**src/rtl/bcd_ascii_converter.sv**
```systemverilog
`default_nettype none
// +--------------------------------------------------------------------------+
// | bcd_ascii_converter: iterative double-dabble binary to ASCII decimal     |
// | with sign, leading-zero blanking and start/busy/done handshake.          |
// | Rev 1.0                                                                  |
// +--------------------------------------------------------------------------+
module bcd_ascii_converter #(
  parameter int         WIDTH      = 16,
  parameter int         DIGITS     = 5,
  parameter logic [7:0] BLANK_CHAR = 8'h20
) (
  input  logic                   clk,
  input  logic                   reset,
  input  logic                   start,
  input  logic [WIDTH-1:0]       data_bus,
  input  logic                   signed_mode,
  input  logic                   blank_zeros,
  output logic                   busy,
  output logic                   done,
  output logic [DIGITS-1:0][7:0] bcd_ascii_digits,
  output logic [7:0]             sign_ascii
);

  // ceil(WIDTH * log10(2)) in integer arithmetic
  localparam int c_MIN_DIGITS = (WIDTH * 30103 + 99999) / 100000;
  localparam int c_BCD_W      = 4 * DIGITS;
  localparam int c_CNT_W      = $clog2(WIDTH + 1);
  localparam logic [c_CNT_W-1:0] c_CNT_INIT = c_CNT_W'(WIDTH);
  localparam logic [c_CNT_W-1:0] c_CNT_ONE  = c_CNT_W'(1);

  generate
    if (WIDTH < 2) begin : g_width_check
      $error("bcd_ascii_converter: WIDTH must be >= 2");
    end
    if (DIGITS < c_MIN_DIGITS) begin : g_digits_check
      $error("bcd_ascii_converter: DIGITS too small for WIDTH");
    end
  endgenerate

  typedef enum logic [1:0] {
    ST_IDLE   = 2'd0,
    ST_SHIFT  = 2'd1,
    ST_FORMAT = 2'd2
  } state_t;

  state_t               r_state;
  logic [c_BCD_W-1:0]   r_bcd;
  logic [WIDTH-1:0]     r_mag;
  logic [c_CNT_W-1:0]   r_count;
  logic                 r_neg;
  logic                 r_blank;

  logic                   w_neg;
  logic [WIDTH-1:0]       w_mag;
  logic [c_BCD_W-1:0]     w_adj;
  logic [DIGITS-1:0][7:0] w_digits;
  logic                   w_lead;

  assign w_neg = signed_mode & data_bus[WIDTH-1];
  assign w_mag = w_neg ? (~data_bus + WIDTH'(1)) : data_bus;

  generate
    for (genvar i = 0; i < DIGITS; i++) begin : g_adj
      assign w_adj[4*i +: 4] = (r_bcd[4*i +: 4] >= 4'd5) ? (r_bcd[4*i +: 4] + 4'd3)
                                                          : r_bcd[4*i +: 4];
    end
  endgenerate

  // Blanking walks down from the top digit until the first nonzero one; digit 0 always shows.
  always_comb begin
    w_lead   = r_blank;
    w_digits = '0;
    for (int i = DIGITS - 1; i >= 1; i--) begin
      if (w_lead && (r_bcd[4*i +: 4] == 4'd0)) begin
        w_digits[i] = BLANK_CHAR;
      end else begin
        w_lead      = 1'b0;
        w_digits[i] = 8'h30 + {4'd0, r_bcd[4*i +: 4]};
      end
    end
    w_digits[0] = 8'h30 + {4'd0, r_bcd[3:0]};
  end

  always_ff @(posedge clk or negedge reset) begin
    if (!reset) begin
      r_state          <= ST_IDLE;
      r_bcd            <= '0;
      r_mag            <= '0;
      r_count          <= '0;
      r_neg            <= 1'b0;
      r_blank          <= 1'b0;
      busy             <= 1'b0;
      done             <= 1'b0;
      bcd_ascii_digits <= {DIGITS{8'h30}};
      sign_ascii       <= 8'h20;
    end else begin
      done <= 1'b0;
      case (r_state)
        ST_IDLE: begin
          if (start) begin
            r_neg   <= w_neg;
            r_blank <= blank_zeros;
            r_mag   <= w_mag;
            r_bcd   <= '0;
            r_count <= c_CNT_INIT;
            busy    <= 1'b1;
            r_state <= ST_SHIFT;
          end
        end
        ST_SHIFT: begin
          {r_bcd, r_mag} <= {w_adj, r_mag} << 1;
          r_count        <= r_count - c_CNT_ONE;
          if (r_count == c_CNT_ONE) begin
            r_state <= ST_FORMAT;
          end
        end
        ST_FORMAT: begin
          bcd_ascii_digits <= w_digits;
          sign_ascii       <= r_neg ? 8'h2D : 8'h20;
          done             <= 1'b1;
          busy             <= 1'b0;
          r_state          <= ST_IDLE;
        end
        default: begin
          r_state <= ST_IDLE;
        end
      endcase
    end
  end

endmodule
`default_nettype wire

```
**config.mk**
```make
export PLATFORM = asap7
export DESIGN_NAME = bcd_ascii_converter
export DESIGN_NICKNAME = d
export VERILOG_FILES = /design/src/rtl/bcd_ascii_converter.sv
export SDC_FILE = /design/constraint.sdc
export NUM_CORES = 1
export LEC_CHECK = 0
export BUFFER_PORTS_ARGS = -buffer_cell BUFx4_ASAP7_75t_R
export CAP_MARGIN = 20
export CORE_UTILIZATION = 31
export CORNER = WC
export DETAILED_ROUTE_END_ITERATION = 8
export PLACE_DENSITY = 0.51
export RECOVER_POWER = 50
export SYNTH_ARGS = -nofsm -noshare
export SYNTH_HDL_FRONTEND = slang
export SYNTH_SLANG_ARGS = --single-unit
```
**constraint.sdc**
```tcl
# times in ps, capacitances in fF
create_clock -name clk -period 360 [get_ports clk]
set_clock_uncertainty 15 [all_clocks]
set_input_delay 18 -clock clk [delete_from_list [all_inputs] [get_ports clk]]
set_output_delay 18 -clock clk [all_outputs]
set_load 0.5 [all_outputs]
```
**asap7_excerpts/config.mk**
```make
# Some lines of asap7/config.mk
# The design's config.mk overrides what is set with ?=.
export DONT_USE_CELLS          = *x1p*_ASAP7* *xp*_ASAP7*
export DONT_USE_CELLS          += SDF* ICG*
export MIN_ROUTING_LAYER       ?= M2
export MIN_CLK_ROUTING_LAYER   ?= M4
export MAX_ROUTING_LAYER       ?= M7
```
**asap7_excerpts/tech.lef**
```lef
# Some lines of asap7/lef/asap7_tech_1x_201209.lef
LAYER M1
  TYPE ROUTING ;
  DIRECTION VERTICAL ;
  PITCH 0.036 ;
  WIDTH 0.018 ;
END M1
LAYER M2
  TYPE ROUTING ;
  DIRECTION HORIZONTAL ;
  WIDTH 0.018 ;
  PITCH 0.045 0.036 ;
END M2
LAYER M3
  TYPE ROUTING ;
  DIRECTION VERTICAL ;
  PITCH 0.036 ;
  WIDTH 0.018 ;
END M3
LAYER M4
  TYPE ROUTING ;
  DIRECTION HORIZONTAL ;
  PITCH 0.048 ;
  WIDTH 0.024 ;
END M4
LAYER M5
  TYPE ROUTING ;
  DIRECTION VERTICAL ;
  PITCH 0.048 ;
  WIDTH 0.024 ;
END M5
LAYER M6
  TYPE ROUTING ;
  DIRECTION HORIZONTAL ;
  PITCH 0.064 ;
  WIDTH 0.032 ;
END M6
LAYER M7
  TYPE ROUTING ;
  DIRECTION VERTICAL ;
  PITCH 0.064 ;
  WIDTH 0.032 ;
  TYPE ROUTING ;
  DIRECTION VERTICAL ;
END M7
# Some lines of asap7/lef/asap7sc7p5t_28_R_1x_220121a.lef
SITE asap7sc7p5t
  CLASS CORE ;
  SIZE 0.054 BY 0.270 ;
END asap7sc7p5t
```
**asap7_excerpts/setRC.tcl**
```tcl
# Some lines of asap7/setRC.tcl
# Resistance in kohm and capacitance in fF, per um of wire. Final timing uses extracted values instead.
set_layer_rc -layer M2 -resistance 4.62311E-02 -capacitance 1.84542E-01
set_layer_rc -layer M3 -resistance 3.63251E-02 -capacitance 1.53955E-01
set_layer_rc -layer M4 -resistance 2.03083E-02 -capacitance 1.89434E-01
set_layer_rc -layer M5 -resistance 1.93005E-02 -capacitance 1.71593E-01
set_layer_rc -layer M6 -resistance 1.18619E-02 -capacitance 1.76146E-01
set_layer_rc -layer M7 -resistance 1.25311E-02 -capacitance 1.47030E-01
set_wire_rc -signal -resistance 3.23151E-02 -capacitance 1.73323E-01
set_wire_rc -clock -resistance 5.13971E-02 -capacitance 1.44549E-01
```
**asap7_excerpts/cells.lib**
```liberty
/* Parts of the Liberty data used for synthesis and timing (excerpt, values as in the source). It
   holds, for a selection of cell families, the type with the most instances after synthesis. Some
   cells of the worst setup path after layout are included. Delay tables are given for some arcs of
   that path, cut to the rows and columns near its slews and loads. Of an arc's conditions, only
   those that set its delay on the path are kept. The other tables are samples, cut to their first
   index points. All files have the units and conditions of the first. Other cells, attributes and
   tables are omitted. */
/* asap7/lib/NLDM/asap7sc7p5t_AO_RVT_SS_nldm_211120.lib.gz */
library (asap7sc7p5t_AO_RVT_SS_nldm_211120) {
  delay_model : table_lookup;
  capacitive_load_unit (1,ff);
  leakage_power_unit : "1pW";
  time_unit : "1ps";
  voltage_unit : "1V";
  nom_temperature : 100;
  nom_voltage : 0.63;
  operating_conditions (PVT_0P63V_100C) {
    process : 1;
    temperature : 100;
    voltage : 0.63;
  }
  lu_table_template (delay_template_7x7_x1) {
    variable_1 : input_net_transition;
    variable_2 : total_output_net_capacitance;
  }
  cell (AOI22x1_ASAP7_75t_R) {
    area : 0.1458;
    pin (Y) {
      direction : output;
      function : "(!A1 * !B1) + (!A1 * !B2) + (!A2 * !B1) + (!A2 * !B2)";
      max_capacitance : 46.08;
      timing () {
        related_pin : "B1";
        timing_sense : negative_unate;
        timing_type : combinational;
        when : "(!A1 * !A2 * B2)";
        cell_fall (delay_template_7x7_x1) {
          index_1 ("10, 20, 40, 80");
          index_2 ("0.72, 1.44");
          values ( \
            "14.0666, 17.2714", \
            "16.7163, 19.9319", \
            "20.9803, 24.7628", \
            "27.2258, 32.1011" \
          );
        }
      }
    }
    pin (A1) {
      direction : input;
      capacitance : 0.987656;
      rise_capacitance : 0.987656;
      fall_capacitance : 0.974567;
    }
    pin (A2) {
      direction : input;
      capacitance : 1.12209;
      rise_capacitance : 1.12209;
      fall_capacitance : 1.12164;
    }
    pin (B1) {
      direction : input;
      capacitance : 0.901128;
      rise_capacitance : 0.901128;
      fall_capacitance : 0.89825;
    }
    pin (B2) {
      direction : input;
      capacitance : 1.03835;
      rise_capacitance : 1.02874;
      fall_capacitance : 1.03835;
    }
  }
}
/* asap7/lib/NLDM/asap7sc7p5t_INVBUF_RVT_SS_nldm_220122.lib.gz */
library (asap7sc7p5t_INVBUF_RVT_SS_nldm_211120) {
  lu_table_template (delay_template_7x7_x1) {
    variable_1 : input_net_transition;
    variable_2 : total_output_net_capacitance;
  }
  power_lut_template (power_template_7x7_x1) {
    variable_1 : input_transition_time;
    variable_2 : total_output_net_capacitance;
  }
  cell (BUFx2_ASAP7_75t_R) {
    area : 0.0729;
    leakage_power () {
      value : 1885.9;
    }
    pin (Y) {
      direction : output;
      function : "A";
      max_capacitance : 92.16;
      internal_power () {
        related_pin : "A";
        rise_power (power_template_7x7_x1) {
          index_1 ("5, 10");
          index_2 ("1.44, 2.88");
          values ( \
            "0.136934, 0.143171", \
            "0.135041, 0.141069" \
          );
        }
      }
    }
    pin (A) {
      direction : input;
      capacitance : 0.5065;
      rise_capacitance : 0.5065;
      fall_capacitance : 0.506375;
    }
  }
  cell (BUFx6f_ASAP7_75t_R) {
    area : 0.1458;
    pin (Y) {
      direction : output;
      function : "A";
      max_capacitance : 184.32;
      timing () {
        related_pin : "A";
        timing_sense : positive_unate;
        timing_type : combinational;
        cell_fall (delay_template_7x7_x1) {
          index_1 ("20, 40, 80");
          index_2 ("2.88, 5.76");
          values ( \
            "28.8082, 32.1925", \
            "35.6888, 39.0962", \
            "45.8207, 49.4843" \
          );
        }
      }
    }
    pin (A) {
      direction : input;
      capacitance : 1.11924;
      rise_capacitance : 1.11924;
      fall_capacitance : 1.11802;
    }
  }
  cell (INVx1_ASAP7_75t_R) {
    area : 0.04374;
    leakage_power () {
      value : 707.158;
    }
    pin (Y) {
      direction : output;
      function : "!A";
      max_capacitance : 46.08;
    }
    pin (A) {
      direction : input;
      capacitance : 0.578766;
      rise_capacitance : 0.578766;
      fall_capacitance : 0.578112;
    }
  }
}
/* asap7/lib/NLDM/asap7sc7p5t_SEQ_RVT_SS_nldm_220123.lib */
library (asap7sc7p5t_SEQ_RVT_SS_nldm_220123) {
  lu_table_template (delay_template_7x7) {
    variable_1 : input_net_transition;
    variable_2 : total_output_net_capacitance;
  }
  power_lut_template (passive_power_template_7x1) {
    variable_1 : input_transition_time;
  }
  cell (DFFASRHQNx1_ASAP7_75t_R) {
    area : 0.37908;
    leakage_power () {
      value : 4004.39;
    }
    pin (QN) {
      direction : output;
      function : "IQN";
      max_capacitance : 46.08;
      timing () {
        related_pin : "CLK";
        timing_sense : non_unate;
        timing_type : rising_edge;
        cell_fall (delay_template_7x7) {
          index_1 ("10, 20, 40");
          index_2 ("1.44, 2.88, 5.76, 11.52");
          values ( \
            "91.5516, 105.75, 126.286, 158.988", \
            "95.2297, 109.433, 129.978, 162.66", \
            "102.134, 116.347, 136.878, 169.595" \
          );
        }
      }
    }
    pin (CLK) {
      direction : input;
      capacitance : 0.433982;
      rise_capacitance : 0.433982;
      fall_capacitance : 0.433396;
      internal_power () {
        when : "(!D * !RESETN * !SETN * !QN)";
        rise_power (passive_power_template_7x1) {
          index_1 ("5, 10, 20");
          values ( \
            "0.212268, 0.210696, 0.208206" \
          );
        }
      }
    }
    pin (D) {
      direction : input;
      capacitance : 0.527811;
      rise_capacitance : 0.527811;
      fall_capacitance : 0.521693;
    }
    pin (RESETN) {
      direction : input;
      capacitance : 0.704025;
      rise_capacitance : 0.704025;
      fall_capacitance : 0.701066;
    }
    pin (SETN) {
      direction : input;
      capacitance : 1.02641;
      rise_capacitance : 1.02641;
      fall_capacitance : 1.0259;
    }
    ff (IQN,IQNN) {
      clear : "!SETN";
      clocked_on : "CLK";
      next_state : "!D";
      preset : "!RESETN";
    }
  }
}
/* asap7/lib/NLDM/asap7sc7p5t_SIMPLE_RVT_SS_nldm_211120.lib.gz */
library (asap7sc7p5t_SIMPLE_RVT_SS_nldm_211120) {
  lu_table_template (delay_template_7x7_x1) {
    variable_1 : input_net_transition;
    variable_2 : total_output_net_capacitance;
  }
  cell (AND5x2_ASAP7_75t_R) {
    area : 0.2916;
    pin (Y) {
      direction : output;
      function : "(A * B * C * D * E)";
      max_capacitance : 368.64;
      timing () {
        related_pin : "A";
        timing_sense : positive_unate;
        timing_type : combinational;
        cell_rise (delay_template_7x7_x1) {
          index_1 ("20, 40, 80, 160");
          index_2 ("5.76, 11.52");
          values ( \
            "64.7392, 85.4099", \
            "70.2745, 90.9256", \
            "79.6771, 100.358", \
            "92.7146, 113.725" \
          );
        }
      }
    }
    pin (A) {
      direction : input;
      capacitance : 0.930814;
      rise_capacitance : 0.92823;
      fall_capacitance : 0.930814;
    }
    pin (B) {
      direction : input;
      capacitance : 0.885103;
      rise_capacitance : 0.885103;
      fall_capacitance : 0.854227;
    }
    pin (C) {
      direction : input;
      capacitance : 0.912315;
      rise_capacitance : 0.912315;
      fall_capacitance : 0.880803;
    }
    pin (D) {
      direction : input;
      capacitance : 0.881985;
      rise_capacitance : 0.881985;
      fall_capacitance : 0.84316;
    }
    pin (E) {
      direction : input;
      capacitance : 0.86807;
      rise_capacitance : 0.86807;
      fall_capacitance : 0.830195;
    }
  }
  cell (NOR3x1_ASAP7_75t_R) {
    area : 0.16038;
    pin (Y) {
      direction : output;
      function : "(!A * !B * !C)";
      max_capacitance : 46.08;
      timing () {
        related_pin : "C";
        timing_sense : negative_unate;
        timing_type : combinational;
        cell_rise (delay_template_7x7_x1) {
          index_1 ("20, 40");
          index_2 ("1.44, 2.88, 5.76");
          values ( \
            "26.598, 35.8702, 54.3567", \
            "30.6285, 40.1419, 58.655" \
          );
        }
      }
    }
    pin (A) {
      direction : input;
      capacitance : 1.23665;
      rise_capacitance : 1.23665;
      fall_capacitance : 1.23195;
    }
    pin (B) {
      direction : input;
      capacitance : 1.19875;
      rise_capacitance : 1.16281;
      fall_capacitance : 1.19875;
    }
    pin (C) {
      direction : input;
      capacitance : 1.15363;
      rise_capacitance : 1.11065;
      fall_capacitance : 1.15363;
    }
  }
  cell (OR5x1_ASAP7_75t_R) {
    area : 0.11664;
    pin (Y) {
      direction : output;
      function : "(A) + (B) + (C) + (D) + (E)";
      max_capacitance : 46.08;
      timing () {
        related_pin : "A";
        timing_sense : positive_unate;
        timing_type : combinational;
        cell_fall (delay_template_7x7_x1) {
          index_1 ("10, 20");
          index_2 ("0.72, 1.44");
          values ( \
            "59.2486, 66.3251", \
            "60.8099, 67.8923" \
          );
        }
      }
    }
    pin (A) {
      direction : input;
      capacitance : 0.483058;
      rise_capacitance : 0.483058;
      fall_capacitance : 0.480976;
    }
    pin (B) {
      direction : input;
      capacitance : 0.434739;
      rise_capacitance : 0.428503;
      fall_capacitance : 0.434739;
    }
    pin (C) {
      direction : input;
      capacitance : 0.433194;
      rise_capacitance : 0.425076;
      fall_capacitance : 0.433194;
    }
    pin (D) {
      direction : input;
      capacitance : 0.434474;
      rise_capacitance : 0.424912;
      fall_capacitance : 0.434474;
    }
    pin (E) {
      direction : input;
      capacitance : 0.47167;
      rise_capacitance : 0.461119;
      fall_capacitance : 0.47167;
    }
  }
}
```
# --- Cells and area after synthesis, for the excerpt's cell types ---
synth_cell_usage:
  columns: ["lib_cell", "n", "area_um2"]
  rows:
  - ["DFFASRHQNx1", 72, 27.294]
  - ["BUFx2", 55, 4.010]
  - ["INVx1", 48, 2.100]
  - ["AOI22x1", 3, 0.437]
  - ["OR5x1", 3, 0.350]
  - ["NOR3x1", 1, 0.160]
  - ["types not in the excerpt (30)", 228, 24.524]
  - ["all cells", 410, 58.874]

# --- Cell delays on the worst setup path of the routed design ---
# With extracted wires. A load is pins plus wire; the timer also models wire resistance, so a delay can differ from the table's value at that load.
layout_launch:
  kind: "reg-to-reg"
  launch_clock_arrival_ps: 91.5
layout_path_arcs:
  columns: ["lib_cell", "pins", "edge_in_out", "input_wire_delay_ps", "input_slew_ps", "output_load_fF", "arc_delay_ps", "out_arrival_ps"]
  rows:
  - ["DFFASRHQNx1", "CLK->QN", "rise->fall", 0.0, 34.0, 3.84, 121.0, 212.5]
  - ["BUFx6f", "A->Y", "fall->fall", 0.3, 71.1, 1.88, 42.3, 255.0]
  - ["OR5x1", "A->Y", "fall->fall", 0.2, 13.2, 1.19, 64.4, 319.6]
  - ["NOR3x1", "C->Y", "fall->rise", 0.1, 31.1, 2.15, 33.3, 353.0]
  - ["AND5x2", "A->Y", "rise->rise", 0.4, 54.1, 2.19, 60.7, 414.2]
  - ["AOI22x1", "B1->Y", "rise->fall", 0.2, 31.6, 0.57, 18.5, 432.8]
layout_path_end:
  arrival_time_ps: 432.8
  required_ps: 431.6
  slack_ps: -1.3

==> results.md <==
* Register area share after synthesis at approximately 46%
* Maximum vdd drop at 2.62 mV
* Nets at ~600
* CTS tree: done
* Clk buf depth at 2
* Detailed router's first-iteration violation count at 94
* Combinational Power Share at about half
* Post-synth top flop: DFFASRHQNx1
* P per Cell Area at about 13,000 nW/um2
* Port bufs at 49
* Crit. End Element: register
* Failing checks: negative setup slack
* HPWL Detailed at approximately 900 um
* First-pass GRT wire length at 2040 um
* Final period util at 100%
* Critical R2R Launch: r_state[1]$_DFFE_PN0P_
* Slowest-stage cell, CP: DFFASRHQNx1
* WL final at 1260 um
* Clock insertion delay at the later pin of the skew report at just over 90 ps
* Final Hold Fails at 0
* Power Total at just over 0.001 W
* Netlist cell types at 36
* Slew HR at between 30% and 40%
* Io pins at 71
* Area Overhead vs Synth at 29.7%
* M3 wire len at slightly above 600 um
* Sequential power share at between 30% and 40%
* Initial core utilization at 31.8%
* Antenna fix cells at 0
* Die Ht at ~16 um
* CP Class: reg2reg
* Bufs and invs on worst path at 1
* Async set-reset flop share out of synthesis at 100%
* Min Hold Slack at roughly 6.7 ps
* M2 WL at 502 um
* WP data arrival at 433 ps
* Final setup viols at 1
* Worst-path clk slew at between 30 and 40 ps
* Origin of the worst min-delay path: data_bus[14]
* Int Pwr at approximately 0.00066 W
* Cells after synthesis at between 400 and 500
* Worst setup margin at -1.25 ps
* Total iterations of the first detailed-routing run at 3
* LEAKAGE at 771 nW
* Ratio of cells with drive above 1 in the final layout at between 40% and 50%
* Most frequent cells in the layout: BUFx2 (80), TIEHIx1 (79), DFFASRHQNx1 (72), BUFx4 (58), INVx1 (47)
* Post-synth design cell area at around 59 um2
* Pin count of the biggest net entering global routing at 32
* CP startpoint: r_state[1]$_DFFE_PN0P_
* Switching power at ~0.00035 W
* Clk network pwr share at 14.1%
* DRC violations left at 0
* CP max stage delay at about 120 ps
* Yosys reg bits at ~70
* CTS sink count at 72
* Number of CTS-inserted buffers at 9
* Startpoint Class: register
* Number of global-route vias before repair at approximately 4,100
* Placer Congestion at approximately 0.53
* Hold Path Class: in2reg
* Sw frac at about a third
* DR vias/cell at slightly above 6
* Top delay family on crit path: simple AND/OR/NAND/NOR gates
* Site Rows at 50
* Max Slew Vio Count at 0
* # Max-Cap Violations at 0
* Routed Antenna Nets at 0
* Routed len/inst at about 1.8 um
* Status: finished, violations left
* Tmin final at between 300 and 400 ps
* CORE AREA at roughly 190 um2
* RSZ-0062 raised after global routing: true
* M4 routed WL at 89 um
* Critical path required time at about 430 ps
* Worst-path fanout max at 4
* Most common cell after layout, fill and taps aside: BUFx2
* Avg Inst Size Synth at 0.144 um2
* Max Clock Freq at between 2 and 3 GHz
* H-tree Lvls at 3
* Worst-margin pin slew at approximately 220 ps
* Gr ovfl total at 0
* Die ar. at about 250 um2
* Total number of vias at between 4,000 and 5,000
* Synth Warn # at 1
* CP Cell Sequence: BUFx6f -> OR5x1 -> NOR3x1 -> AND5x2 -> AOI22x1
* Total GRT Usage at about 6.4%
* Die width at ~16 um
* Root buffer cell: BUFx4
-- area by class of cell --
type / instances / area (um2)
fill: 947 / 109
inverter: 49 / 2.19
tap: 100 / 2.92
timing repair buffer: 144 / 12.8
sequential: 72 / 27.3
multi-input combinational: 226 / 25.1
clock buffer: 15 / 1.90
clock inverter: 1 / 0.0729
tie: 93 / 4.07
-- cells in the mapped netlist (2+ instances only) --
master / instances / area [um2]
DFFASRHQNx1: 72 / 27.3
BUFx2: 55 / 4.01
INVx1: 48 / 2.10
OA21x2: 41 / 4.18
NAND2x1: 28 / 2.45
AO21x1: 22 / 1.92
AND3x1: 20 / 1.75
OR3x1: 15 / 1.31
XNOR2x2: 15 / 2.41
OAI21x1: 10 / 1.17
OAI22x1: 10 / 1.46
NOR2x1: 9 / 0.787
AND2x2: 7 / 0.612
AOI221x1: 7 / 1.43
AO32x1: 6 / 0.700
AO221x1: 5 / 0.729
OA211x2: 5 / 0.583
BUFx3: 4 / 0.350
AOI21x1: 3 / 0.350
AOI22x1: 3 / 0.437
OR2x2: 3 / 0.262
OR5x1: 3 / 0.350
XNOR2x1: 3 / 0.525
AND5x1: 2 / 0.233
OR4x1: 2 / 0.204
OR4x2: 2 / 0.233
-- timing repair --
item,in CTS,in global routing
pin swaps,2,5
setup buffers,6,5
endpoints found under the hold margin,44,1
hold buffers,28,1
gates resized for setup,3,5
setup endpoints to repair,13,13
-- stage by stage --
stage	setup TNS, ps	instance area (um2)	setup WS, ps	utilization (%)	cells
after floorplan	-60.0	63.5	-13.5	-	501
after global placement	-149	71.1	-22.7	38.4	644
after detailed placement	-171	71.1	-24.2	38.4	644
after CTS	-9.34	75.8	-4.66	40.9	694
after global routing	-35.7	76.4	-15.8	41.2	700
final	-1.25	76.4	-1.25	41.2	700
-- flip-flops by register name, indices dropped and copies added, names as in the netlist --
signal	count
bcd_ascii_digits	24
r_bcd	20
r_mag	16
r_count	5
r_state	2
busy	1
done	1
r_blank	1
r_neg	1
sign_ascii	1
-- final timing paths --
path	to	slack (ps)	depth (start not counted)
worst max-delay path	bcd_ascii_digits[12]$_DFFE_PN1P_	-1	5
worst min-delay path	r_mag[15]$_DFFE_PN0P_	7	5
worst max register to register	bcd_ascii_digits[12]$_DFFE_PN1P_	-1	5
worst min register to register	bcd_ascii_digits[28]$_DFFE_PN1P_	68	1
max in group asynchronous	bcd_ascii_digits[28]$_DFFE_PN1P_	165	5
min in group asynchronous	bcd_ascii_digits[32]$_DFFE_PN0P_	25	5
-- power groups by stage --
| stage | logic (W) | clock network (W) | registers, W |
|---|---|---|---|
| after global placement | 0.000478 | 0 | 0.000367 |
| after floorplan | 0.000390 | 0 | 0.000347 |
| after global routing | 0.000530 | 0.000151 | 0.000369 |
| after detailed placement | 0.000482 | 0 | 0.000368 |
| final | 0.000502 | 0.000142 | 0.000363 |
| after CTS | 0.000498 | 0.000145 | 0.000363 |
-- tightest hold or removal path: stages --
cell     delay [ps]
BUFx2            19
BUFx4            30
BUFx2            28
OR5x1            31
AOI22x1          16
-- logic make-up (layout without fill, tap and decap cells) --
kind of cell,after synthesis,after routing,share of synthesized area (%)
DFF,72,72,46.4
buffers and inverters,110,209,11.4
AOI/OAI and AO/OA,114,114,22.4
xor gates and xnor gates,19,19,5.25
other,2,93,0.149
and+or+nand+nor,93,93,14.4
-- layer usage --
| metal | vias to the layer above | GRT usage, % | part of all wire, % |
|---|---|---|---|
| M1 | 1622 | - | - |
| M2 | 2394 | 14.1 | 40 |
| M3 | 208 | 13.1 | 49 |
| M4 | 55 | 1.83 | 7.1 |
| M5 | 0 | 2.38 | 3.5 |
| M6 | 0 | 0 | 0 |
| M7 | - | 0 | 0 |
Note: power is estimated with default switching activity, not from simulation.
